**config.mk**
```make
export PLATFORM = asap7
export DESIGN_NAME = audio_codec_clkgen
export DESIGN_NICKNAME = d
export VERILOG_FILES = /design/src/rtl/audio_clkgen_pkg.sv /design/src/rtl/audio_clkgen_div.sv /design/src/rtl/audio_codec_clkgen.sv
export SDC_FILE = /design/constraint.sdc
export NUM_CORES = 1
export LEC_CHECK = 0
export ABC_AREA = 1
export BUFFER_PORTS_ARGS = -buffer_cell BUFx4_ASAP7_75t_R
export CAP_MARGIN = 20
export CORE_ASPECT_RATIO = 0.9
export CORE_MARGIN = 1
export CORE_UTILIZATION = 52
export CORNER = BC
export CTS_CLUSTER_SIZE = 40
export DETAILED_ROUTE_END_ITERATION = 10
export GPL_ROUTABILITY_DRIVEN = 0
export PLACE_DENSITY = 0.77
export SYNTH_ARGS = -nofsm -noshare
export SYNTH_HDL_FRONTEND = slang
export SYNTH_SLANG_ARGS = --single-unit
```
**constraint.sdc**
```tcl
# times in ps, capacitances in fF
create_clock -name clk -period 180 [get_ports clk]
set_input_delay 45 -clock clk [delete_from_list [all_inputs] [get_ports clk]]
set_output_delay 45 -clock clk [all_outputs]
set_load 2 [all_outputs]
```
**src/rtl/audio_clkgen_pkg.sv**
```systemverilog
// Shared constants, rate encoding, FSM states and divisor lookup for the
// WM8731 slave-mode clock generator.
package audio_clkgen_pkg;

  localparam int HALF_48K    = 4;   // 24.576 MHz / 8  = 3.072 MHz BCLK
  localparam int HALF_32K    = 6;
  localparam int HALF_8K     = 24;
  localparam int FRAME_BCLKS = 64;  // 32 left + 32 right, power of two
  localparam int BIT_W       = $clog2(FRAME_BCLKS);
  localparam int CNT_W       = 5;   // wide enough for the largest half-period

  localparam logic [1:0] RATE_48K = 2'd0;
  localparam logic [1:0] RATE_32K = 2'd1;
  localparam logic [1:0] RATE_8K  = 2'd2;

  typedef enum logic [1:0] {IDLE, RUN, DRAIN} state_t;

  // Clk cycles per BCLK half-period for a (normalised) rate code.
  function automatic logic [CNT_W-1:0] half_period(input logic [1:0] rate);
    case (rate)
      RATE_32K: half_period = CNT_W'(HALF_32K);
      RATE_8K:  half_period = CNT_W'(HALF_8K);
      default:  half_period = CNT_W'(HALF_48K);
    endcase
  endfunction

  // The reserved code runs as 48k and is reported as such.
  function automatic logic [1:0] rate_norm(input logic [1:0] rate);
    rate_norm = (rate == 2'd3) ? RATE_48K : rate;
  endfunction

endpackage

```
**src/rtl/audio_clkgen_div.sv**
```systemverilog
// Loadable half-period divider: toggles its output every 'half' clks while
// running and flags the clk on which the output falls.
module audio_clkgen_div
  import audio_clkgen_pkg::*;
(
  input  logic             clk,
  input  logic             rst,
  input  logic             run,
  input  logic             clear,
  input  logic [CNT_W-1:0] half,
  output logic             tgl,
  output logic             fall
);

  logic [CNT_W-1:0] cnt;
  logic             tc;

  assign tc   = run && (cnt == half - 1'b1);
  assign fall = tc && tgl;

  // Count to terminal, then toggle; clear parks the output low at phase 0.
  always_ff @(posedge clk or posedge rst) begin
    if (rst) begin
      cnt <= '0;
      tgl <= 1'b0;
    end else if (clear) begin
      cnt <= '0;
      tgl <= 1'b0;
    end else if (tc) begin
      cnt <= '0;
      tgl <= ~tgl;
    end else if (run) begin
      cnt <= cnt + 1'b1;
    end
  end

endmodule

```
**src/rtl/audio_codec_clkgen.sv**
```systemverilog
// WM8731 slave-mode clock generator: XCK, BCLK, shared LRCK, frame strobe,
// bit index and frame-aligned start/stop and rate switching.
module audio_codec_clkgen
  import audio_clkgen_pkg::*;
(
  input  logic             clk,
  input  logic             reset,
  input  logic             enable,
  input  logic [1:0]       rate_sel,
  output logic             xck,
  output logic             bclk,
  output logic             lrck,
  output logic             frame_start,
  output logic [BIT_W-1:0] bit_index,
  output logic             active,
  output logic [1:0]       rate_cur
);

  state_t           state, state_nxt;
  logic             start, fall, wrap, to_idle;
  logic [BIT_W-1:0] bit_nxt;

  assign bit_nxt = bit_index + 1'b1;
  assign wrap    = fall && (bit_index == BIT_W'(FRAME_BCLKS - 1));
  assign to_idle = (state_nxt == IDLE);

  // Codec MCLK runs whenever out of reset so I2C setup can proceed.
  always_ff @(posedge clk or posedge reset) begin
    if (reset) xck <= 1'b0;
    else       xck <= ~xck;
  end

  // State register.
  always_ff @(posedge clk or posedge reset) begin
    if (reset) state <= IDLE;
    else       state <= state_nxt;
  end

  // Next state: stop requests only take effect on a frame boundary.
  always_comb begin
    state_nxt = state;
    start     = 1'b0;
    case (state)
      IDLE: if (enable) begin
        state_nxt = RUN;
        start     = 1'b1;
      end
      RUN:   if (!enable) state_nxt = DRAIN;
      DRAIN: begin
        if (enable)    state_nxt = RUN;
        else if (wrap) state_nxt = IDLE;
      end
      default: state_nxt = IDLE;
    endcase
  end

  audio_clkgen_div u_div (
    .clk   (clk),
    .rst   (reset),
    .run   (state != IDLE),
    .clear (state == IDLE || to_idle),
    .half  (half_period(rate_cur)),
    .tgl   (bclk),
    .fall  (fall)
  );

  // Bit counter, LRCK and rate latch advance on BCLK falling edges only.
  always_ff @(posedge clk or posedge reset) begin
    if (reset) begin
      frame_start <= 1'b0;
      active      <= 1'b0;
      bit_index   <= '0;
      lrck        <= 1'b0;
      rate_cur    <= RATE_48K;
    end else begin
      frame_start <= start || (wrap && !to_idle);
      active      <= !to_idle;
      if (start) begin
        rate_cur  <= rate_norm(rate_sel);
        bit_index <= '0;
        lrck      <= 1'b0;
      end else if (to_idle) begin
        bit_index <= '0;
        lrck      <= 1'b0;
      end else if (fall) begin
        bit_index <= bit_nxt;
        lrck      <= bit_nxt[BIT_W-1];
        if (wrap) rate_cur <= rate_norm(rate_sel);
      end
    end
  end

endmodule
```
Word-level counts from Yosys, hierarchy flattened
Cells that the tools add are included.
{"block": "classes", "n_addsub": 3, "mul": 0, "div": 0, "magnitude_cmp": 0, "n_eq_ne": 8, "shift": 0, "muxes": 24, "bitwise_logic": 2, "reduce_logical": 16}
{"operator": "$mux W2", "n": 9}
{"operator": "$mux W6", "n": 3}
{"operator": "$mux W5", "n": 3}
{"operator": "$pmux W5 S2", "n": 1}
{"operator": "$reduce_bool A2 Y1", "n": 4}
{"operator": "$mux W1", "n": 7}
{"operator": "$add A6 B1 Y6 const B", "n": 1}
{"operator": "$eq A2 B2 Y1 const B", "n": 3}
{"operator": "$eq A6 B6 Y1 const B", "n": 1}
{"operator": "$pmux W2 S3", "n": 1}
{"operator": "$reduce_bool A3 Y1", "n": 2}
{"operator": "$add A5 B1 Y5 const B", "n": 1}
{"operator": "$eq A5 B5 Y1", "n": 1}
{"operator": "$sub A5 B1 Y5 const B", "n": 1}
{"operator": "$eq A2 B1 Y1 const B", "n": 2}
{"operator": "$logic_and A1 B1 Y1", "n": 4}
{"operator": "$logic_not A2 Y1", "n": 2}
{"operator": "$reduce_and A3 Y1", "n": 1}
{"operator": "$logic_or A1 B1 Y1", "n": 2}
{"operator": "$ne A2 B2 Y1 const B", "n": 1}
{"operator": "$not A1 Y1", "n": 2}
{"operator": "$logic_not A1 Y1", "n": 1}
{"block": "totals", "register_bits": 20, "latchBits": 0, "mem_bits_rw": 0, "mem_bits_ro": 0, "inputBits": 5, "out_inout_bits": 13, "elab_cells": 62, "memories": 0}

Depth between registers and ports, before layout
Gate-level depths: netlist (run 1).
{"block": "depth", "word_depth": 14, "ltp_mapped": 11}

Modules after synthesis
A second synthesis (run 1) with hierarchy kept.
{"block": "unflattened", "hier_cells": 151, "area_unflattened_um2": 19.800}
{"module": "audio_codec_clkgen", "instances": 1, "cells_each": 90, "area_per_inst_um2": 11.795}
{"module": "audio_clkgen_div", "instances": 1, "cells_each": 61, "area_per_inst_um2": 8.004}

Least setup slack after synthesis (run 1)
OpenSTA, ideal clock, no wires.
{"block": "synth_timing", "kind": "reg-to-reg", "start": "register rate_cur[1]", "end": "register bit_index[0]", "setup_ps": 14.9, "arrival_ps": 196.8, "required_ps": 165.1, "path_slack_ps": -31.7, "path_stages_with_launch": 11, "path_cell_list": "DFFASRHQNx1 > INVx4 > AOI21x1 > OAI21x1 > INVx2 > NOR3x2 > NAND3x2 > OAI21x1 > AO21x1 > BUFx6f > NOR2x2"}
{"block": "synth_between", "elab_chain_cells": 13}
{"item": "start: declaration", "line": "audio_codec_clkgen.sv:16", "text": "output logic [1:0] rate_cur"}
{"item": "start signal: assignment", "line": "audio_codec_clkgen.sv:79", "text": "rate_cur <= rate_norm(rate_sel);"}
{"item": "start signal: assignment", "line": "audio_codec_clkgen.sv:88", "text": "if (wrap) rate_cur <= rate_norm(rate_sel);"}
{"item": "$eq A2 B2 Y1 or $eq A2 B1 Y1 (tied branches)", "line": "audio_clkgen_pkg.sv:20", "text": "case (rate)"}
{"item": "$pmux W5 S2 (*)", "line": "audio_clkgen_pkg.sv:20"}
{"item": "$sub A5 B1 Y5 (*)", "line": "audio_clkgen_div.sv:18", "text": "assign tc = run && (cnt == half - 1'b1);"}
{"item": "$eq A5 B5 Y1 (*)", "line": "audio_clkgen_div.sv:18"}
{"item": "$logic_and A1 B1 Y1 (*)", "line": "audio_clkgen_div.sv:18"}
{"item": "$logic_and A1 B1 Y1 (*)", "line": "audio_clkgen_div.sv:19", "text": "assign fall = tc && tgl;"}
{"item": "$logic_and A1 B1 Y1", "line": "audio_codec_clkgen.sv:24", "text": "assign wrap = fall && (bit_index == BIT_W'(FRAME_BCLKS - 1));"}
{"item": "$mux W2", "line": "audio_codec_clkgen.sv:51", "text": "else if (wrap) state_nxt = IDLE;"}
{"item": "$mux W2", "line": "audio_codec_clkgen.sv:50", "text": "if (enable) state_nxt = RUN;"}
{"item": "$pmux W2 S3", "line": "audio_codec_clkgen.sv:43", "text": "case (state)"}
{"item": "$logic_not A2 Y1", "line": "audio_codec_clkgen.sv:25", "text": "assign to_idle = (state_nxt == IDLE);"}
{"item": "$mux W6", "line": "audio_codec_clkgen.sv:82", "text": "end else if (to_idle) begin"}
{"item": "$mux W6", "line": "audio_codec_clkgen.sv:78", "text": "if (start) begin"}
{"item": "end signal: assignment", "line": "audio_codec_clkgen.sv:86", "text": "bit_index <= bit_nxt;"}
{"item": "end: declaration", "line": "audio_codec_clkgen.sv:14", "text": "output logic [BIT_W-1:0] bit_index,"}
Every way passes the cells marked *; elsewhere a longest branch is shown, timed or not.
A chain may end at the register's enable or synchronous reset.

Worst setup path in the final report (run 1)
{"block": "layout_timing", "start": "register rate_cur[1]", "end": "register rate_cur[1]"}
{"block": "layout_between", "elab_chain_cells": 13}
{"item": "$eq A2 B2 Y1 or $eq A2 B1 Y1 (tied branches)", "line": "audio_clkgen_pkg.sv:20"}
{"item": "$pmux W5 S2 (*)", "line": "audio_clkgen_pkg.sv:20"}
{"item": "$sub A5 B1 Y5 (*)", "line": "audio_clkgen_div.sv:18"}
{"item": "$eq A5 B5 Y1 (*)", "line": "audio_clkgen_div.sv:18"}
{"item": "$logic_and A1 B1 Y1 (*)", "line": "audio_clkgen_div.sv:18"}
{"item": "$logic_and A1 B1 Y1 (*)", "line": "audio_clkgen_div.sv:19"}
{"item": "$logic_and A1 B1 Y1", "line": "audio_codec_clkgen.sv:24"}
{"item": "$mux W2", "line": "audio_codec_clkgen.sv:51"}
{"item": "$mux W2", "line": "audio_codec_clkgen.sv:50"}
{"item": "$pmux W2 S3", "line": "audio_codec_clkgen.sv:43"}
{"item": "$logic_not A2 Y1", "line": "audio_codec_clkgen.sv:25"}
{"item": "$ne A2 B2 Y1 (no line)"}
{"item": "$reduce_and A3 Y1 (no line) (*)"}
Marks and branches as above.

==> results of run 1 <==
[final cells by class]
class	count	share of cell area (%)
multi-input cells	82	35.2
flip-flops and latches	19	26.2
repair buffers	65	24.2
inverters	29	5.42
well taps	40	4.25
tie cells	19	3.03
clock buffers	4	1.65
[layout by cell type (no fill, tap or decap), types with 3 or more instances in the layout]
cell type and instances:
XOR2x2 5, OAI21x1 6, NOR2x1 12, OA21x2 5
INVx1 20, BUFx2 3, NOR3x2 3, TIEHIx1 19
INVx2 6, BUFx3 37, DFFASRHQNx1 19, AND2x2 6
AND3x1 7, NAND2x1 10, BUFx6f 12, BUFx4 14
AOI21x1 6, NOR2x2 8
[repair_timing]
item / CTS / global route
setup endpoints to repair: 20 / 21
gates resized for setup: 6 / 14
setup buffers: 6 / 10
pin swaps: 3 / 5
[registers in the layout, indices dropped and copies added, names as in the netlist]
| signal | flops |
|---|---|
| active | 1 |
| bit_index | 5 |
| frame_start | 1 |
| lrck | 1 |
| rate_cur | 2 |
| state | 2 |
| u_div.cnt | 5 |
| u_div.tgl | 1 |
| xck | 1 |
[final timing paths]
| path | startpoint | to | slack [ps] | cells past startpoint |
|---|---|---|---|---|
| setup reg to reg | rate_cur[1] | rate_cur[1] | -39 | 11 |
| hold reg to reg | xck | xck | 32 | 0 |
| setup / recovery | rate_cur[1] | rate_cur[1] | -39 | 11 |
| min in group asynchronous | reset | state[0] | 40 | 2 |
| max in group asynchronous | reset | u_div.cnt[3] | 120 | 2 |
| hold / removal | enable | state[0] | 27 | 2 |
[logic make-up (layout without fill, tap and decap cells)]
logic type | Yosys count | after routing | synth area share, %
xor gates and xnor gates | 5 | 5 | 4.34
buffers and inverters | 33 | 98 | 10.3
other | 1 | 19 | 0.237
AOI/OAI and AO/OA | 22 | 22 | 13.2
DFF | 19 | 19 | 39.0
and+or+nand+nor | 55 | 55 | 32.9
[power groups by stage]
stage	Clock [mW]	Sequential [mW]	Combinational [mW]
finish	0.114	0.128	0.210
global route	0.119	0.129	0.217
CTS	0.113	0.128	0.173
detailed placement	0	0.133	0.158
global placement	0	0.132	0.155
floorplan	0	0.130	0.108
[layer usage]
| metal | up-vias | global-route usage, % | routed length [um] |
|---|---|---|---|
| M7 | - | 0 | 0 |
| M6 | 0 | 0 | 0 |
| M5 | 0 | 2.63 | 10 |
| M4 | 13 | 2.38 | 30 |
| M3 | 67 | 16.8 | 205 |
| M2 | 761 | 14.5 | 132 |
| M1 | 554 | - | - |
[stage by stage]
step	TNS, ps	utilization [%]	instance area, sq um	worst slack (ps)
after floorplan	-388	-	19.2	-31.1
after global routing	-744	81.8	27.4	-47.0
after detailed placement	-457	74.0	24.8	-32.4
final	-610	81.8	27.4	-38.7
after global placement	-418	74.0	24.8	-29.0
after CTS	-499	77.7	26.1	-31.6
==> results.py, run 1 <==
metrics = {
    "outcome": {
        "outcome": "finished with violations",
        "violations": "setup timing",
    },
    "setup_path": {
        "cp.required_ps": 205,
        "cp_slowest_cell": "DFFASRHQNx1",
        "path_max_fanout": 4,
        "cp_top_family": "buffers and inverters",
        "path_buf_inv": 3,
        "crit_chain": "BUFx3, NAND2x2, AOI21x1, NOR2x1, BUFx3, NOR3x2, NAND3x1, AOI21x1, BUFx3, OAI21x1, NAND2x1",
        "end_kind": "flop",
        "path_class": "flop to flop",
        "cp.arrival_ps": 244,
        "slowest_delay_ps": 57,
        "cp_common_cell": "BUFx3",
        "startpoint_type": "flop",
    },
    "final_layout": {
        "fillers": 128,
        "syn_to_final_growth_pct": 48.7,
        "diodes": 0,
        "fin_nets": 224,
        "register_area_sq_um": 7.20,
        "multi_input_area_sq_um": 9.65,
        "drive_gt1_share_pct": 50.9,
        "final_cells": 258,
    },
    "sta": {
        "setup_ws_ps": -38.7,
        "finalSetupViolations": 19,
        "final_min_period_over_clock_period_pct": 121,
        "max_freq_ghz": 4.57,
        "slew_violations": 0,
        "period_needed_ps": 219,
        "max_slew_margin_pct": 63.1,
        "worst-slew-pin-transition_ps": 118,
        "finClkSkew_ps": 3.20,
        "rsz0062_at_grt": "true",
        "hold_viol": 0,
        "hold_slack_ps": 27.3,
    },
    "die": {
        "start_util_pct": 55.0,
        "dieArea_sq_um": 63.4,
        "die_x_um": 8.28,
        "coreArea_sq_um": 33.5,
        "core.rowCount": 20,
        "ios": 18,
        "die_height_um": 7.65,
    },
    "placed_design": {
        "io_buffers": 17,
        "dp.cells": 239,
        "dpl.hpwl_um": 279,
    },
    "pwr": {
        "p_leak_nw": 17.1,
        "intPower_mw": 0.283,
        "pwr-share-seq_pct": 28.3,
        "ir_drop_v": 0.00494,
        "powerDensity_nw_per_um2": 16500,
        "switchingPower_mw": 0.168,
        "clkPwrFrac_pct": 25.3,
        "report.power.total_mw": 0.452,
        "switching_share_pct": 37.2,
        "comb_power_share_pct": 46.4,
    },
    "logic_synthesis": {
        "syn_avg_cell_area_sq_um": 0.137,
        "yosysWarnings": 1,
        "netlist_instances": 135,
        "synth_area_leaders": "DFFASRHQNx1 (39%), NOR2x2 (6.3%), NOR2x1 (5.7%)",
        "ys_dominant_reg_cell": "DFFASRHQNx1",
        "ys_top_cells_by_count": "INVx1 (22), DFFASRHQNx1 (19), NOR2x1 (12)",
        "yosysTopAreaCell": "DFFASRHQNx1",
        "syn-cell-area_sq_um": 18.5,
        "yosysMostFrequentCell": "INVx1",
        "synth_cell_types": 29,
        "synth_top_cell_area_share_pct": 39.0,
        "synthArstFlopShare_pct": 100,
        "synth-seq-cells": 19,
        "ys_seq_area_share_pct": 39.0,
    },
    "job": {
        "maxCapViolations": 0,
    },
    "global_routing": {
        "grt_remaining_overflow": 0,
        "grt_util_all_layers_pct": 7.49,
        "grt_pass1_wl_um": 591,
        "grt_start_max_net_pins": 20,
        "grt_pass1_vias": 1377,
    },
    "drt": {
        "vias": 1395,
        "first_pass_iters": 2,
        "drt-initial-drc-count": 13,
        "detail-route-antenna-nets": 0,
        "wl_per_cell_um": 1.47,
        "viasPerCell": 5.41,
        "totalWireLength_um": 378,
        "route.detailed.drc": 0,
    },
    "cts": {
        "clockBufferDepth": 2,
        "postCtsHoldBufs": 0,
        "clk_pin_slew_ps": 25,
        "cts_num_sinks": 19,
        "clk_latency_ps": 35,
        "cts_buffers": 3,
        "cts-root-buf": "BUFx2",
        "cts_tree": "built",
        "htree_levels": 1,
    },
    "hold_path": {
        "hp-class": "input pin to flop",
    },
}
(Power assumes the default switching activity.)
==> run 2: changes to the inputs <==
==> constraint.sdc (replaced) <==
# times in ps, capacitances in fF
create_clock -name clk -period 180 [get_ports clk]
set_input_delay 0 -clock clk [delete_from_list [all_inputs] [get_ports clk]]
set_output_delay 0 -clock clk [all_outputs]
set_load 2 [all_outputs]
==> results.py, run 2 (synthesized netlist as in run 1, its figures left out) <==
metrics = {
    "job": {
        "maxCapViolations": 0,
    },
    "sta": {
        "tns_ps": -598,
        "finalSetupViolations": 17,
        "period_needed_ps": 218,
        "setup_ws_ps": -38.3,
        "hold_viol": 0,
        "max_slew_margin_pct": 63.4,
        "slew_violations": 0,
        "hold_slack_ps": 4.28,
        "worst-slew-pin-transition_ps": 117,
        "max_freq_ghz": 4.58,
        "final_min_period_over_clock_period_pct": 121,
        "finClkSkew_ps": 3.29,
        "rsz0062_at_grt": "true",
    },
    "setup_path": {
        "path_max_fanout": 5,
        "path_class": "flop to flop",
        "cp_slowest_cell": "DFFASRHQNx1",
        "end_kind": "flop",
        "startpoint_type": "flop",
        "cp.required_ps": 202,
        "cp.arrival_ps": 241,
        "crit_chain": "INVx4, AOI21x1, OAI21x1, INVx2, NOR3x2, NAND3x2, OAI21x1, BUFx3, AOI21x1, NAND2x1, NAND2x1",
        "slowest_delay_ps": 58,
    },
    "cts": {
        "cts_tree": "built",
        "clockBufferDepth": 2,
        "htree_levels": 1,
        "clk_latency_ps": 35,
        "cts_num_sinks": 19,
        "cts_buffers": 3,
        "cts-root-buf": "BUFx2",
        "clk_pin_slew_ps": 26,
    },
    "final_layout": {
        "syn_to_final_growth_pct": 45.0,
        "final_cell_mix": "BUFx3 (32), INVx1 (21), DFFASRHQNx1 (19), TIEHIx1 (19), BUFx4 (17)",
        "diodes": 0,
        "fillers": 154,
        "drive_gt1_share_pct": 49.1,
        "top_regs": "bit_index x5, u_div.cnt x5",
        "fin_nets": 222,
        "layout_commonest_cell": "BUFx3",
    },
    "pwr": {
        "pwr-share-seq_pct": 30.5,
        "clkPwrFrac_pct": 26.9,
        "comb_power_share_pct": 42.6,
        "p_leak_nw": 16.1,
        "switching_share_pct": 38.0,
        "switchingPower_mw": 0.160,
        "intPower_mw": 0.261,
        "powerDensity_nw_per_um2": 15700,
        "ir_drop_v": 0.00469,
    },
    "global_routing": {
        "m2_usage_pct": 15.3,
        "grt_start_max_net_pins": 20,
        "grt_util_all_layers_pct": 8.02,
        "grt_remaining_overflow": 0,
        "grt_use_m4_pct": 2.38,
        "busiest_layer": "M3",
        "grt_pass1_wl_um": 628,
        "grt_use_m3_pct": 18.5,
        "grt_pass1_vias": 1443,
    },
    "die": {
        "start_util_pct": 55.0,
        "core.rowCount": 20,
        "coreArea_sq_um": 33.5,
        "die_x_um": 8.28,
        "ios": 18,
        "die_height_um": 7.65,
        "dieArea_sq_um": 63.4,
    },
    "drt": {
        "drt-initial-drc-count": 17,
        "viasPerCell": 5.36,
        "route.detailed.drc": 0,
        "detail-route-antenna-nets": 0,
        "first_pass_iters": 2,
        "vias": 1371,
        "totalWireLength_um": 363,
        "wl_per_cell_um": 1.42,
    },
    "placed_design": {
        "dpl.hpwl_um": 279,
        "io_buffers": 17,
    },
    "outcome": {
        "violations": "setup timing",
        "outcome": "finished with violations",
    },
    "hold_path": {
        "hp-class": "input pin to flop",
    },
}
run 2: power groups by stage:
| stage | Clock [mW] | Sequential (mW) | Combinational, mW |
|---|---|---|---|
| 3_5_place_dp | 0 | 0.133 | 0.158 |
| 2_1_floorplan | 0 | 0.130 | 0.108 |
| 3_3_place_gp | 0 | 0.132 | 0.155 |
| 6_report | 0.113 | 0.128 | 0.180 |
| 4_1_cts | 0.113 | 0.128 | 0.177 |
| 5_1_grt | 0.119 | 0.129 | 0.186 |
run 2: area by class of cell:
type	instances	area, sq um	share of cell area, %
multi-input combinational	82	9.58	35.8
sequential	19	7.20	26.9
timing repair buffer	63	6.07	22.7
inverter	29	1.47	5.50
tap	40	1.17	4.36
tie	19	0.831	3.10
clock buffer	4	0.452	1.69
run 2: worst max-delay path: cells and delay by family, from the launching register on:
| family | cells | cell delay (ps) |
|---|---|---|
| DFF | 1 | 58 |
| AOI/OAI and AO/OA | 4 | 58 |
| and+or+nand+nor | 4 | 46 |
| buffers and inverters | 3 | 41 |
run 2: path summary, 6_finish.rpt:
path,from,endpoint,slack [ps],depth (start not counted)
setup / recovery,rate_cur[1],rate_cur[0],-38,11
hold reg to reg,xck,xck,32,0
max in group asynchronous,reset,u_div.cnt[3],153,3
min in group asynchronous,reset,state[1],6,3
hold / removal,rate_sel[0],rate_cur[0],4,5
setup reg to reg,rate_cur[1],rate_cur[0],-38,11
run 2: per-stage QoR:
step	utilization, %	area [sq um]	setup WS [ps]	power [mW]	instances
2_1_floorplan	-	19.2	-31.1	0.238	153
3_5_place_dp	74.0	24.8	-32.4	0.290	239
6_report	79.8	26.8	-38.3	0.421	256
5_1_grt	79.8	26.8	-44.7	0.435	256
4_1_cts	79.0	26.5	-31.6	0.418	254
3_3_place_gp	74.0	24.8	-29.0	0.288	239
run 2: routing by layer:
layer  wire, um  up-vias
M5           10        0
M1            -      550
M2          125      767
M7            0        -
M4           23       13
M3          204       41
M6            0        0
run 2: timing repair:
item,in CTS,in global routing
hold buffers,6,1
setup endpoints to repair,17,17
pin swaps,3,8
resized for setup,5,1
setup buffers,5,1
endpoints found under the hold margin,22,1
